File: src/rtl/xgemac_pkg.sv
`default_nettype none
// ============================================================================
// xgemac_pkg: shared rx word type, drain FSM states and length helper. Rev 1.0
// ============================================================================
package xgemac_pkg;

    localparam int XGE_DATA_W = 64;
    localparam int XGE_MOD_W  = 3;
    localparam int XGE_LEN_W  = 14;

    typedef struct packed {
        logic [XGE_DATA_W-1:0] data;
        logic                  sop;
        logic                  eop;
        logic [XGE_MOD_W-1:0]  mod;
        logic                  err;
    } rx_word_t;

    typedef enum logic [1:0] {
        RX_IDLE = 2'd0,
        RX_READ = 2'd1,
        RX_DONE = 2'd2
    } rx_drain_state_e;

    localparam int FLAG_MAC_ERR  = 0;
    localparam int FLAG_FRAMING  = 1;
    localparam int FLAG_RUNT     = 2;
    localparam int FLAG_OVERSIZE = 3;

    // Add one word's byte count to a running length, saturating at all-ones.
    function automatic logic [XGE_LEN_W-1:0] len_accum(
        input logic [XGE_LEN_W-1:0] len,
        input logic                 eop,
        input logic [XGE_MOD_W-1:0] mod
    );
        logic [3:0]         add;
        logic [XGE_LEN_W:0] sum;
        add = (!eop || (mod == '0)) ? 4'd8 : {1'b0, mod};
        sum = {1'b0, len} + {{(XGE_LEN_W + 1 - 4){1'b0}}, add};
        return sum[XGE_LEN_W] ? {XGE_LEN_W{1'b1}} : sum[XGE_LEN_W-1:0];
    endfunction

endpackage
`default_nettype wire

File: src/rtl/xgemac_skid_buf2.sv
`default_nettype none
// ============================================================================
// xgemac_skid_buf2: 2-entry ordered FIFO of rx words with occupancy output. Rev 1.0
// ============================================================================
module xgemac_skid_buf2
    import xgemac_pkg::*;
(
    input  logic     clk,
    input  logic     rst_n,
    input  logic     i_push,
    input  rx_word_t i_push_word,
    input  logic     i_pop,
    output logic [1:0] o_cnt,
    output rx_word_t o_head
);

    rx_word_t   mem0_q, mem0_d;
    rx_word_t   mem1_q, mem1_d;
    logic       wr_ptr_q, wr_ptr_d;
    logic       rd_ptr_q, rd_ptr_d;
    logic [1:0] cnt_q, cnt_d;
    logic       w_do_pop;
    logic       w_do_push;

    assign w_do_pop  = i_pop && (cnt_q != 2'd0);
    // A push into a full buffer is only taken when the head leaves in the same cycle.
    assign w_do_push = i_push && ((cnt_q != 2'd2) || w_do_pop);

    always_comb begin
        mem0_d   = mem0_q;
        mem1_d   = mem1_q;
        wr_ptr_d = wr_ptr_q;
        rd_ptr_d = rd_ptr_q;
        if (w_do_push) begin
            if (wr_ptr_q) begin
                mem1_d = i_push_word;
            end else begin
                mem0_d = i_push_word;
            end
            wr_ptr_d = ~wr_ptr_q;
        end
        if (w_do_pop) begin
            rd_ptr_d = ~rd_ptr_q;
        end
        cnt_d = cnt_q + {1'b0, w_do_push} - {1'b0, w_do_pop};
    end

    always_ff @(posedge clk or negedge rst_n) begin
        if (!rst_n) begin
            mem0_q   <= '0;
            mem1_q   <= '0;
            wr_ptr_q <= 1'b0;
            rd_ptr_q <= 1'b0;
            cnt_q    <= 2'd0;
        end else begin
            mem0_q   <= mem0_d;
            mem1_q   <= mem1_d;
            wr_ptr_q <= wr_ptr_d;
            rd_ptr_q <= rd_ptr_d;
            cnt_q    <= cnt_d;
        end
    end

    assign o_cnt  = cnt_q;
    assign o_head = rd_ptr_q ? mem1_q : mem0_q;

endmodule
`default_nettype wire

File: src/rtl/xgemac_rx_pkt_drain.sv
`default_nettype none
// ============================================================================
// xgemac_rx_pkt_drain: drains whole MAC rx frames to a valid/ready stream with
// per-frame length/status and running counters. Rev 1.0
// ============================================================================
module xgemac_rx_pkt_drain
    import xgemac_pkg::*;
#(
    parameter int MIN_LEN = 64,
    parameter int MAX_LEN = 1518,
    parameter int CNT_W   = 32
) (
    input  logic                  clk_156m25,
    input  logic                  reset_156m25_n,
    input  logic                  cfg_enable,
    input  logic                  pkt_rx_avail,
    output logic                  pkt_rx_ren,
    input  logic                  pkt_rx_val,
    input  logic [XGE_DATA_W-1:0] pkt_rx_data,
    input  logic                  pkt_rx_sop,
    input  logic                  pkt_rx_eop,
    input  logic [XGE_MOD_W-1:0]  pkt_rx_mod,
    input  logic                  pkt_rx_err,
    output logic                  out_valid,
    input  logic                  out_ready,
    output logic [XGE_DATA_W-1:0] out_data,
    output logic                  out_sop,
    output logic                  out_eop,
    output logic [XGE_MOD_W-1:0]  out_mod,
    output logic                  out_err,
    output logic                  stat_valid,
    output logic [XGE_LEN_W-1:0]  stat_len,
    output logic [3:0]            stat_flags,
    output logic [CNT_W-1:0]      pkt_cnt,
    output logic [CNT_W-1:0]      err_cnt
);

    localparam logic [1:0] ST_IDLE = RX_IDLE;
    localparam logic [1:0] ST_READ = RX_READ;
    localparam logic [1:0] ST_DONE = RX_DONE;

    localparam logic [XGE_LEN_W-1:0] C_MIN_LEN = XGE_LEN_W'(MIN_LEN);
    localparam logic [XGE_LEN_W-1:0] C_MAX_LEN = XGE_LEN_W'(MAX_LEN);

    logic [1:0]           state_q, state_d;
    logic                 ren_q;
    logic [XGE_LEN_W-1:0] len_q, len_d;
    logic                 framing_q, framing_d;
    logic                 mac_err_q, mac_err_d;
    logic                 first_q, first_d;
    logic [CNT_W-1:0]     pkt_cnt_q, pkt_cnt_d;
    logic [CNT_W-1:0]     err_cnt_q, err_cnt_d;

    logic [1:0]           w_cnt;
    rx_word_t             w_head;
    rx_word_t             w_push_word;
    logic                 w_pop;
    logic                 w_accept;
    logic                 w_sop_err;
    logic                 w_framing_now;
    logic                 w_mac_now;
    logic [2:0]           w_occ_next;
    logic [XGE_LEN_W-1:0] w_len_next;
    logic [3:0]           w_final_flags;
    logic [3:0]           w_done_flags;

    assign out_valid = (w_cnt != 2'd0);
    assign w_pop     = out_valid && out_ready;
    // A returning word is only genuine if a read was issued the cycle before.
    assign w_accept  = pkt_rx_val && ren_q;

    // Occupancy once this cycle's in-flight word lands and any pop leaves.
    assign w_occ_next = {1'b0, w_cnt} + {2'b0, ren_q} - {2'b0, w_pop};
    assign pkt_rx_ren = (state_q == ST_READ) && !(pkt_rx_val && pkt_rx_eop)
                        && (w_occ_next <= 3'd1);

    assign w_len_next = len_accum(len_q, pkt_rx_eop, pkt_rx_mod);
    assign w_sop_err  = w_accept ? (first_q ? !pkt_rx_sop : pkt_rx_sop)
                                 : (pkt_rx_val && (state_q == ST_READ));
    assign w_framing_now = framing_q || w_sop_err;
    assign w_mac_now     = mac_err_q || (w_accept && pkt_rx_err);

    always_comb begin
        w_final_flags                = '0;
        w_final_flags[FLAG_MAC_ERR]  = w_mac_now;
        w_final_flags[FLAG_FRAMING]  = w_framing_now;
        w_final_flags[FLAG_RUNT]     = (w_len_next < C_MIN_LEN);
        w_final_flags[FLAG_OVERSIZE] = (w_len_next > C_MAX_LEN);
    end

    always_comb begin
        w_done_flags                = '0;
        w_done_flags[FLAG_MAC_ERR]  = mac_err_q;
        w_done_flags[FLAG_FRAMING]  = framing_q;
        w_done_flags[FLAG_RUNT]     = (len_q < C_MIN_LEN);
        w_done_flags[FLAG_OVERSIZE] = (len_q > C_MAX_LEN);
    end

    always_comb begin
        w_push_word.data = pkt_rx_data;
        w_push_word.sop  = pkt_rx_sop;
        w_push_word.eop  = pkt_rx_eop;
        w_push_word.mod  = pkt_rx_mod;
        w_push_word.err  = pkt_rx_eop ? (|w_final_flags) : pkt_rx_err;
    end

    xgemac_skid_buf2 u_skid (
        .clk         (clk_156m25),
        .rst_n       (reset_156m25_n),
        .i_push      (w_accept),
        .i_push_word (w_push_word),
        .i_pop       (w_pop),
        .o_cnt       (w_cnt),
        .o_head      (w_head)
    );

    always_comb begin
        state_d   = state_q;
        len_d     = len_q;
        framing_d = framing_q;
        mac_err_d = mac_err_q;
        first_d   = first_q;
        pkt_cnt_d = pkt_cnt_q;
        err_cnt_d = err_cnt_q;
        case (state_q)
            ST_IDLE: begin
                if (pkt_rx_avail && cfg_enable) begin
                    state_d   = ST_READ;
                    len_d     = '0;
                    framing_d = 1'b0;
                    mac_err_d = 1'b0;
                    first_d   = 1'b1;
                end
            end
            ST_READ: begin
                framing_d = w_framing_now;
                mac_err_d = w_mac_now;
                if (w_accept) begin
                    len_d   = w_len_next;
                    first_d = 1'b0;
                    if (pkt_rx_eop) begin
                        state_d = ST_DONE;
                    end
                end
            end
            ST_DONE: begin
                state_d   = ST_IDLE;
                pkt_cnt_d = pkt_cnt_q + CNT_W'(1);
                err_cnt_d = err_cnt_q + CNT_W'(w_done_flags != 4'd0);
            end
            default: begin
                state_d = ST_IDLE;
            end
        endcase
    end

    always_ff @(posedge clk_156m25 or negedge reset_156m25_n) begin
        if (!reset_156m25_n) begin
            state_q   <= ST_IDLE;
            ren_q     <= 1'b0;
            len_q     <= '0;
            framing_q <= 1'b0;
            mac_err_q <= 1'b0;
            first_q   <= 1'b0;
            pkt_cnt_q <= '0;
            err_cnt_q <= '0;
        end else begin
            state_q   <= state_d;
            ren_q     <= pkt_rx_ren;
            len_q     <= len_d;
            framing_q <= framing_d;
            mac_err_q <= mac_err_d;
            first_q   <= first_d;
            pkt_cnt_q <= pkt_cnt_d;
            err_cnt_q <= err_cnt_d;
        end
    end

    assign out_data   = w_head.data;
    assign out_sop    = w_head.sop;
    assign out_eop    = w_head.eop;
    assign out_mod    = w_head.mod;
    assign out_err    = w_head.err;
    assign stat_valid = (state_q == ST_DONE);
    assign stat_len   = stat_valid ? len_q : '0;
    assign stat_flags = stat_valid ? w_done_flags : 4'd0;
    assign pkt_cnt    = pkt_cnt_q;
    assign err_cnt    = err_cnt_q;

endmodule
`default_nettype wire

File: config.mk
export PLATFORM = ihp-sg13g2
export DESIGN_NAME = xgemac_rx_pkt_drain
export DESIGN_NICKNAME = d
export VERILOG_FILES = /design/src/rtl/xgemac_pkg.sv /design/src/rtl/xgemac_skid_buf2.sv /design/src/rtl/xgemac_rx_pkt_drain.sv
export SDC_FILE = /design/constraint.sdc
export NUM_CORES = 1
export LEC_CHECK = 0
export BUFFER_PORTS_ARGS = -buffer_cell sg13g2_buf_2
export CAP_MARGIN = 25
export CORE_AREA = 20 20 241 244
export DETAILED_ROUTE_END_ITERATION = 10
export DIE_AREA = 0 0 261 264
export SYNTH_ARGS = -nofsm -noshare
export SYNTH_HDL_FRONTEND = slang
export SYNTH_SLANG_ARGS = --single-unit
File: constraint.sdc
create_clock -name clk_156m25 -period 3.35 [get_ports clk_156m25]
set_input_delay 0.67 -clock clk_156m25 [delete_from_list [all_inputs] [get_ports clk_156m25]]
set_output_delay 0.67 -clock clk_156m25 [all_outputs]
set_load 0.1 [all_outputs]
==> results of run 1 <==
-- registers in the layout, summed over array words and instances (netlist names), 2 cells and up --
signal,count
u_skid.mem0_q,70
u_skid.mem1_q,70
err_cnt,32
pkt_cnt,32
len_q,14
state_q,2
u_skid.o_cnt,2
-- power by group --
group | total [mW] | switching (mW) | internal (mW)
Clock | 2.40 | 0.816 | 1.58
Sequential | 5.32 | 0.345 | 4.98
Combinational | 4.53 | 3.11 | 1.42
Total | 12.3 | 4.27 | 7.98
-- cell usage in the layout, fill, tap and decap left out, drive strengths merged --
master	Yosys	final
or3	3	3
a21o	3	3
nand2	42	42
nand4	16	16
and3	11	11
and4	7	7
nand3	23	23
xor2	20	20
a22oi	4	4
nor2	49	49
buf	62	356
a221oi	6	6
xnor2	50	50
nor4	9	9
and2	27	27
o21ai	20	20
a21oi	21	21
dfrbpq	228	228
nor3	13	13
mux2	207	207
nand2b	8	8
nor2b	6	6
nand3b	4	4
inv	18	19
or2	3	3
-- cell type report --
cell class              instances  share of cell area, %
clock buffers                  41                   7.22
clock inverters                 1                 0.0473
inverters                      18                  0.449
multi-input cells             552                   32.0
flip-flops and latches        228                   48.5
repair buffers                315                   11.8
-- layer usage --
layer   GRT usage [%]  wire length, µm  up-vias
Metal4              0              374        0
Metal2           16.7            19500     3305
Metal5              0                0        -
Metal1              -                -     3741
Metal3           12.2            17900       56
-- worst min-delay path by stage --
stage / from / endpoint / slack, ns / cells past startpoint
2_1_floorplan: u_skid.mem1_q[4] / u_skid.mem1_q[4] / 0.26 / 2
3_3_place_gp: err_cnt[31] / err_cnt[31] / 0.27 / 1
3_5_place_dp: pkt_cnt[31] / pkt_cnt[31] / 0.27 / 1
4_1_cts: pkt_cnt[31] / pkt_cnt[31] / 0.28 / 1
5_1_grt: pkt_cnt[31] / pkt_cnt[31] / 0.29 / 1
6_report: pkt_cnt[31] / pkt_cnt[31] / 0.27 / 1
-- through the flow --
step / util (%) / cell area, µm²
3_3_place_gp: 44.1 / 21400
3_5_place_dp: 44.1 / 21400
2_1_floorplan: - / 19200
4_1_cts: 47.6 / 23000
6_report: 47.6 / 23000
5_1_grt: 47.6 / 23000
-- cells by family after synthesis --
family	Yosys count
AOI/OAI and AO/OA	54
buffers and inverters	80
xor gates and xnor gates	70
and+or+nand+nor	221
muxes	207
DFF	228
-- critical path, stage by stage (launching register included) --
cell and delay (ns):
dfrbpq_1 0.20, buf_2 0.17, buf_1 0.21, buf_1 0.28, mux2_1 0.23, buf_2 0.20
==> flow_summary_export.csv, run 1 <==
group,metric,value,unit
clocking,cts_sinks,228,
power,cellLeakagePower,1750,nW
synth,yosys_warnings,1,
layout,regArea,11200,µm²
synth,yosysTopAreaCell,"dfrbpq_1",
synth,yosysMostFrequentCell,"dfrbpq_1",
synth,synth_compound_area_share,2.84,%
layout,n_antenna_cell,0,
run,maxCapViolations,0,
place,dp.cells,1113,
worst_hold_path,hold_path_class,"reg2reg",
sta,worst_pin_slew,0.401,ns
global_route,overflow,0,
synth,synth_area_leaders,"dfrbpq_1 58%, mux2_1 20%, xnor2_1 3.8%",
sta,timing.setup.tns,0,ns
critical_path,startpoint,"u_skid.rd_ptr_q",
routing,totalWireLength,37.8,mm
die,dieArea,68900,µm²
global_route,grt_pass1_wl,57.5,mm
routing,final_antenna_net_count,0,
die,core,48400,µm²
synth,synth_xor_area_share,5.28,%
clocking,root_buffer,"buf_8",
clocking,clock_tree.buffer_depth,3,
layout,nets,1229,
power,ir_drop,8730,µV
routing,drc,0,
routing,dr_total_vias,7102,
critical_path,cp_data_required_time,2.68,ns
clocking,htree_levels,3,
routing,post_drt_wl_per_cell,32.7,µm
die,die_w,261,µm
routing,drtIter0Drc,246,
synth,netlist_area,19200,µm²
sta,hold_viol_final,0,
die,num_rows,58,
clocking,insertion_delay,0.29,ns
sta,fin_crit,2.25,ns
power,powerDensity,532,nW/µm²
synth,synth_comb_area_leader,"multiplexers",
place,gp_congestion,0.556,
routing,viasPerCell,6.15,
status,status,"finished, final reports clean",
layout,drive_above_1_share,24.8,%
synth,syn_nets,936,
layout,multiInputGateArea,7380,µm²
synth,synthSimpleGateAreaFrac,10.7,%
clocking,numCtsBuffers,38,
synth,synth-seq-area-share,58.1,%
synth,post_synth_mux_area_share,19.5,%
synth,synthTopCellsByCount,"228 x dfrbpq_1, 207 x mux2_1, 50 x xnor2_1",
sta,relSlewSlack,84.0,%
routing,dr.pass1.iters,4,
critical_path,ff2ff_path_depth,7,
global_route,grtUsageTotal,7.12,%
clocking,cts-resized-gates,0,
die,pin_count,231,
clocking,postCtsSetupBuffers,0,
sta,rsz0062_at_grt,"no",
layout,area_growth,19.7,%
sta,setup_slack,1.10,ns
critical_path,regToRegEndpoint,"err_cnt[31]",
sta,drv_slew,0,
die,tapCellCount,0,
critical_path,worstSetupStartpointType,"register",
sta,drv_fanout,0,
place,port-buffer-count,230,
critical_path,ff2ff_setup_slack,1.44,ns
clocking,cts_tree,"built",
synth,ys_types,36,
synth,synth_flop_cell,"dfrbpq_1",
critical_path,r2r_start,"len_q[6]",
place,hpwl,29.6,mm
sta,finalCritPeriodShare,67.1,%
global_route,grt_max_degree,9,
sta,timing.hold.ws,0.274,ns
synth,synthCells,860,
synth,avgSynthCellArea,22.4,µm²
global_route,grt_pass1_vias,7943,
sta,fmax,445,MHz
synth,ys_ff_latch,228,
clocking,path_clk_slew,0.02,ns
sta,finClkSkew,0.00808,ns
clocking,hold_buffers,0,
critical_path,crit_end,"out_data[47]",
die,initial_utilization,39.7,%
critical_path,critPathCaptureType,"output pin",
critical_path,crit_type,"reg2out",
place,place_ws,1.02,ns
global_route,antenna_found_initial,0,
power,power,12.3,mW
critical_path,cp_max_fo,8,
sta,setup_viol,0,
critical_path,cp.arrival,1.58,ns
layout,fillCellCount,2704,
die,fp.dieH,264,µm
layout,final_cells,1155,
synth,yosys.area.top_type_share,58.1,%
Power figures use the tool's default switching activity.
==> run 2, diff against run 1 <==
Clock period 3.35 ns to 1.95 ns, I/O delays scaled along.
==> flow_summary_export.csv, run 2 (same netlist as run 1, synthesis figures left out) <==
group,metric,value,unit
status,status,"finished, final reports clean",
die,die_w,261,µm
sta,timing.hold.ws,0.275,ns
critical_path,cp.arrival,1.40,ns
run,maxCapViolations,0,
worst_hold_path,min_path_cells,1,
routing,viasPerCell,6.14,
sta,rsz0062_at_grt,"no",
power,powerDensity,916,nW/µm²
layout,reg_top3,"u_skid.mem0_q: 70 flops, u_skid.mem1_q: 70 flops",
layout,drive_above_1_share,26.8,%
sta,drv_slew,0,
worst_hold_path,worstHoldEndpoint,"err_cnt[31]",
sta,drv_fanout,0,
layout,fillCellCount,2654,
layout,regArea,11200,µm²
layout,multiInputGateArea,7380,µm²
layout,nets,1241,
worst_hold_path,min_from,"err_cnt[31]",
power,power,21.6,mW
place,gp_congestion,0.553,
clocking,insertion_delay,0.29,ns
sta,setup_slack,0.164,ns
routing,drc,0,
clocking,root_buffer,"buf_8",
clocking,cts_sinks,228,
routing,drtIter0Drc,269,
sta,finClkSkew,0.00798,ns
layout,area_growth,22.6,%
routing,post_drt_wl_per_cell,32.6,µm
place,hpwl,30.2,mm
worst_hold_path,hold_path_class,"reg2reg",
global_route,grt_pass1_wl,57.5,mm
critical_path,r2r_start,"state_q[0]",
clocking,numCtsBuffers,38,
die,dieArea,68900,µm²
routing,final_antenna_net_count,0,
clocking,cts-resized-gates,0,
critical_path,cp_data_required_time,1.56,ns
clocking,clock_tree.buffer_depth,3,
layout,mostFrequentLayoutCell,"buf_2",
sta,setup_viol,0,
global_route,grtUsageTotal,7.15,%
die,initial_utilization,39.7,%
sta,worst_pin_slew,0.535,ns
routing,dr_total_vias,7171,
critical_path,crit_type,"reg2out",
layout,final_cells,1167,
routing,totalWireLength,38.1,mm
clocking,hold_buffers,0,
power,cellLeakagePower,1740,nW
clocking,htree_levels,3,
critical_path,worstSetupStartpointType,"register",
power,ir_drop,8210,µV
routing,metal2Wirelength,19.7,mm
layout,layout_common_cells,"240 x buf_2, 228 x dfrbpq_1, 207 x mux2_1",
layout,n_antenna_cell,0,
routing,wl_metal4,222,µm
die,fp.dieH,264,µm
clocking,path_clk_slew,0.02,ns
layout,fin_area,23600,µm²
place,dp.cells,1125,
place,place_ws,0.165,ns
global_route,grt_max_degree,9,
critical_path,regToRegEndpoint,"pkt_cnt[30]",
clocking,cts_tree,"built",
die,num_rows,58,
global_route,overflow,0,
sta,finalCritPeriodShare,91.6,%
sta,fin_crit,1.79,ns
sta,fmax,560,MHz
place,port-buffer-count,230,
die,tapCellCount,0,
sta,relSlewSlack,78.7,%
routing,dr.pass1.iters,5,
global_route,grt_pass1_vias,8046,
routing,wl_metal3,18.1,mm
die,pin_count,231,
die,core,48400,µm²
critical_path,critPathCaptureType,"output pin",
critical_path,cp_max_fo,8,
place,placed_area,21900,µm²
global_route,antenna_found_initial,0,
critical_path,ff2ff_path_depth,8,
sta,timing.setup.tns,0,ns
critical_path,ff2ff_setup_slack,0.25,ns
clocking,postCtsSetupBuffers,0,
layout,fin_util,48.7,%
sta,hold_viol_final,0,
==> run 2: changes by cell type in the layout (fill, tap and decap cells not counted) <==
cell | previous run | this run
buf_16 | 32 | 40
buf_8 | 9 | 16
buf_1 | 82 | 68
buf_2 | 233 | 240
buf_4 | 0 | 4
==> run 2: per-layer routing <==
metal / up-vias / global-route usage, % / part of all wire [%]
Metal1: 3775 / - / -
Metal2: 3356 / 16.7 / 52
Metal3: 40 / 12.4 / 48
Metal4: 0 / 0 / 0.58
Metal5: - / 0 / 0
==> run 2: layout make-up <==
class                   instances  area share [%]
clock inverters                 1          0.0462
multi-input cells             552            31.3
flip-flops and latches        228            47.4
inverters                      18           0.438
repair buffers                327            13.8
clock buffers                  41            7.05
==> run 2: report_power, final <==
group	switching, mW	internal, mW
logic	5.47	2.90
registers	0.592	8.55
clock network	1.38	2.72
total	7.44	14.2
==> run 2: worst max path at each step <==
stage                     from                to  slack, ns  depth (start not counted)
2_1_floorplan       err_cnt[2]       err_cnt[31]       0.15                          8
3_3_place_gp     pkt_rx_mod[1]  u_skid.mem1_q[0]       0.21                          8
3_5_place_dp     pkt_rx_mod[0]          len_q[7]       0.17                          8
4_1_cts        u_skid.rd_ptr_q      out_data[51]       0.11                          4
5_1_grt        u_skid.rd_ptr_q      out_data[51]       0.06                          4
6_report       u_skid.rd_ptr_q      out_data[51]       0.16                          4
==> run 2: critical path, cell delays in order, from the launching register on <==
cell and delay [ns]:
dfrbpq_1 0.32, buf_4 0.20, buf_2 0.17, mux2_1 0.21
buf_2 0.20
==> run 3, diff against run 2 <==
Settings changed: CORE_AREA 20 20 241 244 to 20 20 244 247, DIE_AREA 0 0 261 264 to 0 0 264 267, SYNTH_HIERARCHICAL set to 1.
==> flow_summary_export.csv, run 3 <==
group,metric,value,unit
status,status,"finished, final reports clean",
sta,finClkSkew,0.00729,ns
routing,drtIter0Drc,233,
routing,viasPerCell,6.11,
global_route,grt_pass1_vias,7957,
critical_path,crit_end,"stat_flags[3]",
synth,ys_types,38,
critical_path,worstPathCellList,"nand4_1, a21oi_1, o21ai_1, nor2b_1, nor2_1, buf_2",
global_route,grt_pass1_wl,57.0,mm
layout,n_antenna_cell,0,
synth,synthCells,861,
die,core,49900,µm²
layout,drive_above_1_share,26.7,%
sta,timing.setup.tns,0,ns
critical_path,cp_max_fo,7,
sta,fin_crit,1.80,ns
critical_path,ff2ff_setup_slack,0.30,ns
layout,multiInputGateArea,7480,µm²
power,powerDensity,910,nW/µm²
routing,final_antenna_net_count,0,
routing,wl_metal4,244,µm
layout,fillCellCount,2776,
critical_path,regToRegEndpoint,"err_cnt[31]",
die,tapCellCount,0,
sta,rsz0062_at_grt,"no",
routing,dr.pass1.iters,4,
sta,drv_slew,0,
global_route,overflow,0,
clocking,clock_tree.buffer_depth,3,
clocking,cts_sinks,228,
layout,regArea,11200,µm²
sta,fmax,555,MHz
run,maxCapViolations,0,
synth,syn_nets,937,
die,num_rows,59,
layout,layout_common_cells,"249 x buf_2, 225 x dfrbpq_1, 211 x mux2_1",
critical_path,critPathCaptureType,"output pin",
critical_path,ff2ff_path_depth,7,
place,port-buffer-count,230,
clocking,numCtsBuffers,38,
synth,synth_area_leaders,"dfrbpq_1 56%, mux2_1 19%, xnor2_1 3.7%",
place,gp_congestion,0.543,
die,pin_count,231,
sta,setup_viol,0,
critical_path,path_depth,6,
synth,yosys.area.top_type_share,56.3,%
critical_path,critPathSlowestCell,"dfrbpq_1",
die,fp.dieH,267,µm
sta,worst_pin_slew,0.352,ns
layout,mostFrequentLayoutCell,"buf_2",
critical_path,slowest_delay,0.26,ns
synth,yosysTopAreaCell,"dfrbpq_1",
layout,area_growth,18.9,%
synth,yosys_warnings,4,
global_route,antenna_found_initial,0,
sta,relSlewSlack,85.9,%
routing,totalWireLength,37.9,mm
routing,wl_metal3,18.0,mm
critical_path,cp_data_required_time,1.56,ns
critical_path,cp.arrival,1.41,ns
worst_hold_path,hold_path_class,"reg2reg",
clocking,hold_buffers,0,
routing,metal2Wirelength,19.7,mm
power,ir_drop,23400,µV
clocking,path_clk_slew,0.02,ns
synth,avgSynthCellArea,23.0,µm²
synth,synthTopCellsByCount,"228 x dfrbpq_1, 211 x mux2_1, 50 x xnor2_1",
layout,reg_top3,"u_skid/mem0_q: 70 flops, u_skid/mem1_q: 70 flops",
die,die_w,264,µm
sta,finalCritPeriodShare,92.4,%
synth,netlist_area,19800,µm²
critical_path,r2r_start,"err_cnt[4]",
power,power,21.5,mW
synth,synth_flop_cell,"dfrbpq_1",
routing,drc,0,
critical_path,critPathTopFamily,"simple AND/OR/NAND/NOR gates",
clocking,root_buffer,"buf_8",
clocking,cts-resized-gates,0,
critical_path,startpoint,"len_q[0]",
place,hpwl,29.9,mm
synth,synth-seq-area-share,56.3,%
global_route,grt_max_degree,9,
clocking,postCtsSetupBuffers,0,
routing,dr_total_vias,7286,
die,dieArea,70500,µm²
critical_path,crit_type,"reg2out",
critical_path,worst-path-buf-inv,1,
clocking,htree_levels,3,
clocking,cts_tree,"built",
routing,post_drt_wl_per_cell,31.8,µm
synth,ys_ff_latch,228,
power,cellLeakagePower,1830,nW
clocking,insertion_delay,0.29,ns
synth,yosysMostFrequentCell,"dfrbpq_1",
critical_path,worstSetupStartpointType,"register",
layout,nets,1266,
sta,drv_fanout,0,
die,initial_utilization,39.8,%
sta,hold_viol_final,0,
global_route,grtUsageTotal,6.91,%
[run 3: cells by family (layout without fill, tap and decap cells)]
group | Yosys count | in the layout | share of synthesized area [%]
flip-flops | 228 | 228 | 56.3
AO/OA/AOI/OAI | 53 | 53 | 2.76
buffers and inverters | 77 | 408 | 5.99
AND/OR/NAND/NOR | 220 | 220 | 10.4
multiplexers | 211 | 211 | 19.3
XOR/XNOR | 72 | 72 | 5.27
[run 3: routing by layer]
layer	global-route usage, %	vias up	share of wire (%)
Metal5	0	-	0
Metal4	0	0	0.64
Metal3	11.8	44	47
Metal2	16.2	3385	52
Metal1	-	3857	-
[run 3: area by class of cell]
cell class                 instances  share of cell area [%]
clock buffer                      41                    7.06
multi-input combinational        556                    31.7
inverter                          21                   0.562
sequential                       228                    47.4
timing repair buffer             345                    13.2
clock inverter                     1                  0.0462
[run 3: where the power goes]
group	switching, mW	internal (mW)
Sequential	0.588	8.59
Combinational	5.52	2.66
Clock	1.37	2.72
[run 3: worst min-delay path by stage]
stage | start | to | slack [ns] | depth (start not counted)
3_5_place_dp | err_cnt[31] | err_cnt[31] | 0.27 | 1
2_1_floorplan | u_skid/wr_ptr_q | u_skid/wr_ptr_q | 0.27 | 1
3_3_place_gp | pkt_cnt[31] | pkt_cnt[31] | 0.27 | 1
5_1_grt | pkt_rx_data[39] | u_skid/mem1_q[45] | 0.26 | 2
4_1_cts | pkt_rx_data[3] | u_skid/mem1_q[9] | 0.26 | 2
6_report | err_cnt[31] | err_cnt[31] | 0.28 | 1
[run 3: through the flow]
step	hold WS [ns]	instances	cell area, µm²	setup WS (ns)	util [%]
3_5_place_dp	0.271	1150	21900	0.228	43.9
2_1_floorplan	0.269	861	19800	0.00293	-
4_1_cts	0.261	1192	23600	0.108	47.3
6_report	0.275	1192	23600	0.148	47.3
3_3_place_gp	0.266	1150	21900	0.258	43.9
5_1_grt	0.258	1192	23600	0.0241	47.3
[run 3: worst reg2reg max path, stage by stage, from the launching register on]
cell and delay, ns:
dfrbpq_1 0.21, and4_1 0.19, and3_1 0.20, and3_1 0.24, and4_1 0.20, and4_1 0.24
nand4_1 0.15, xnor2_1 0.11
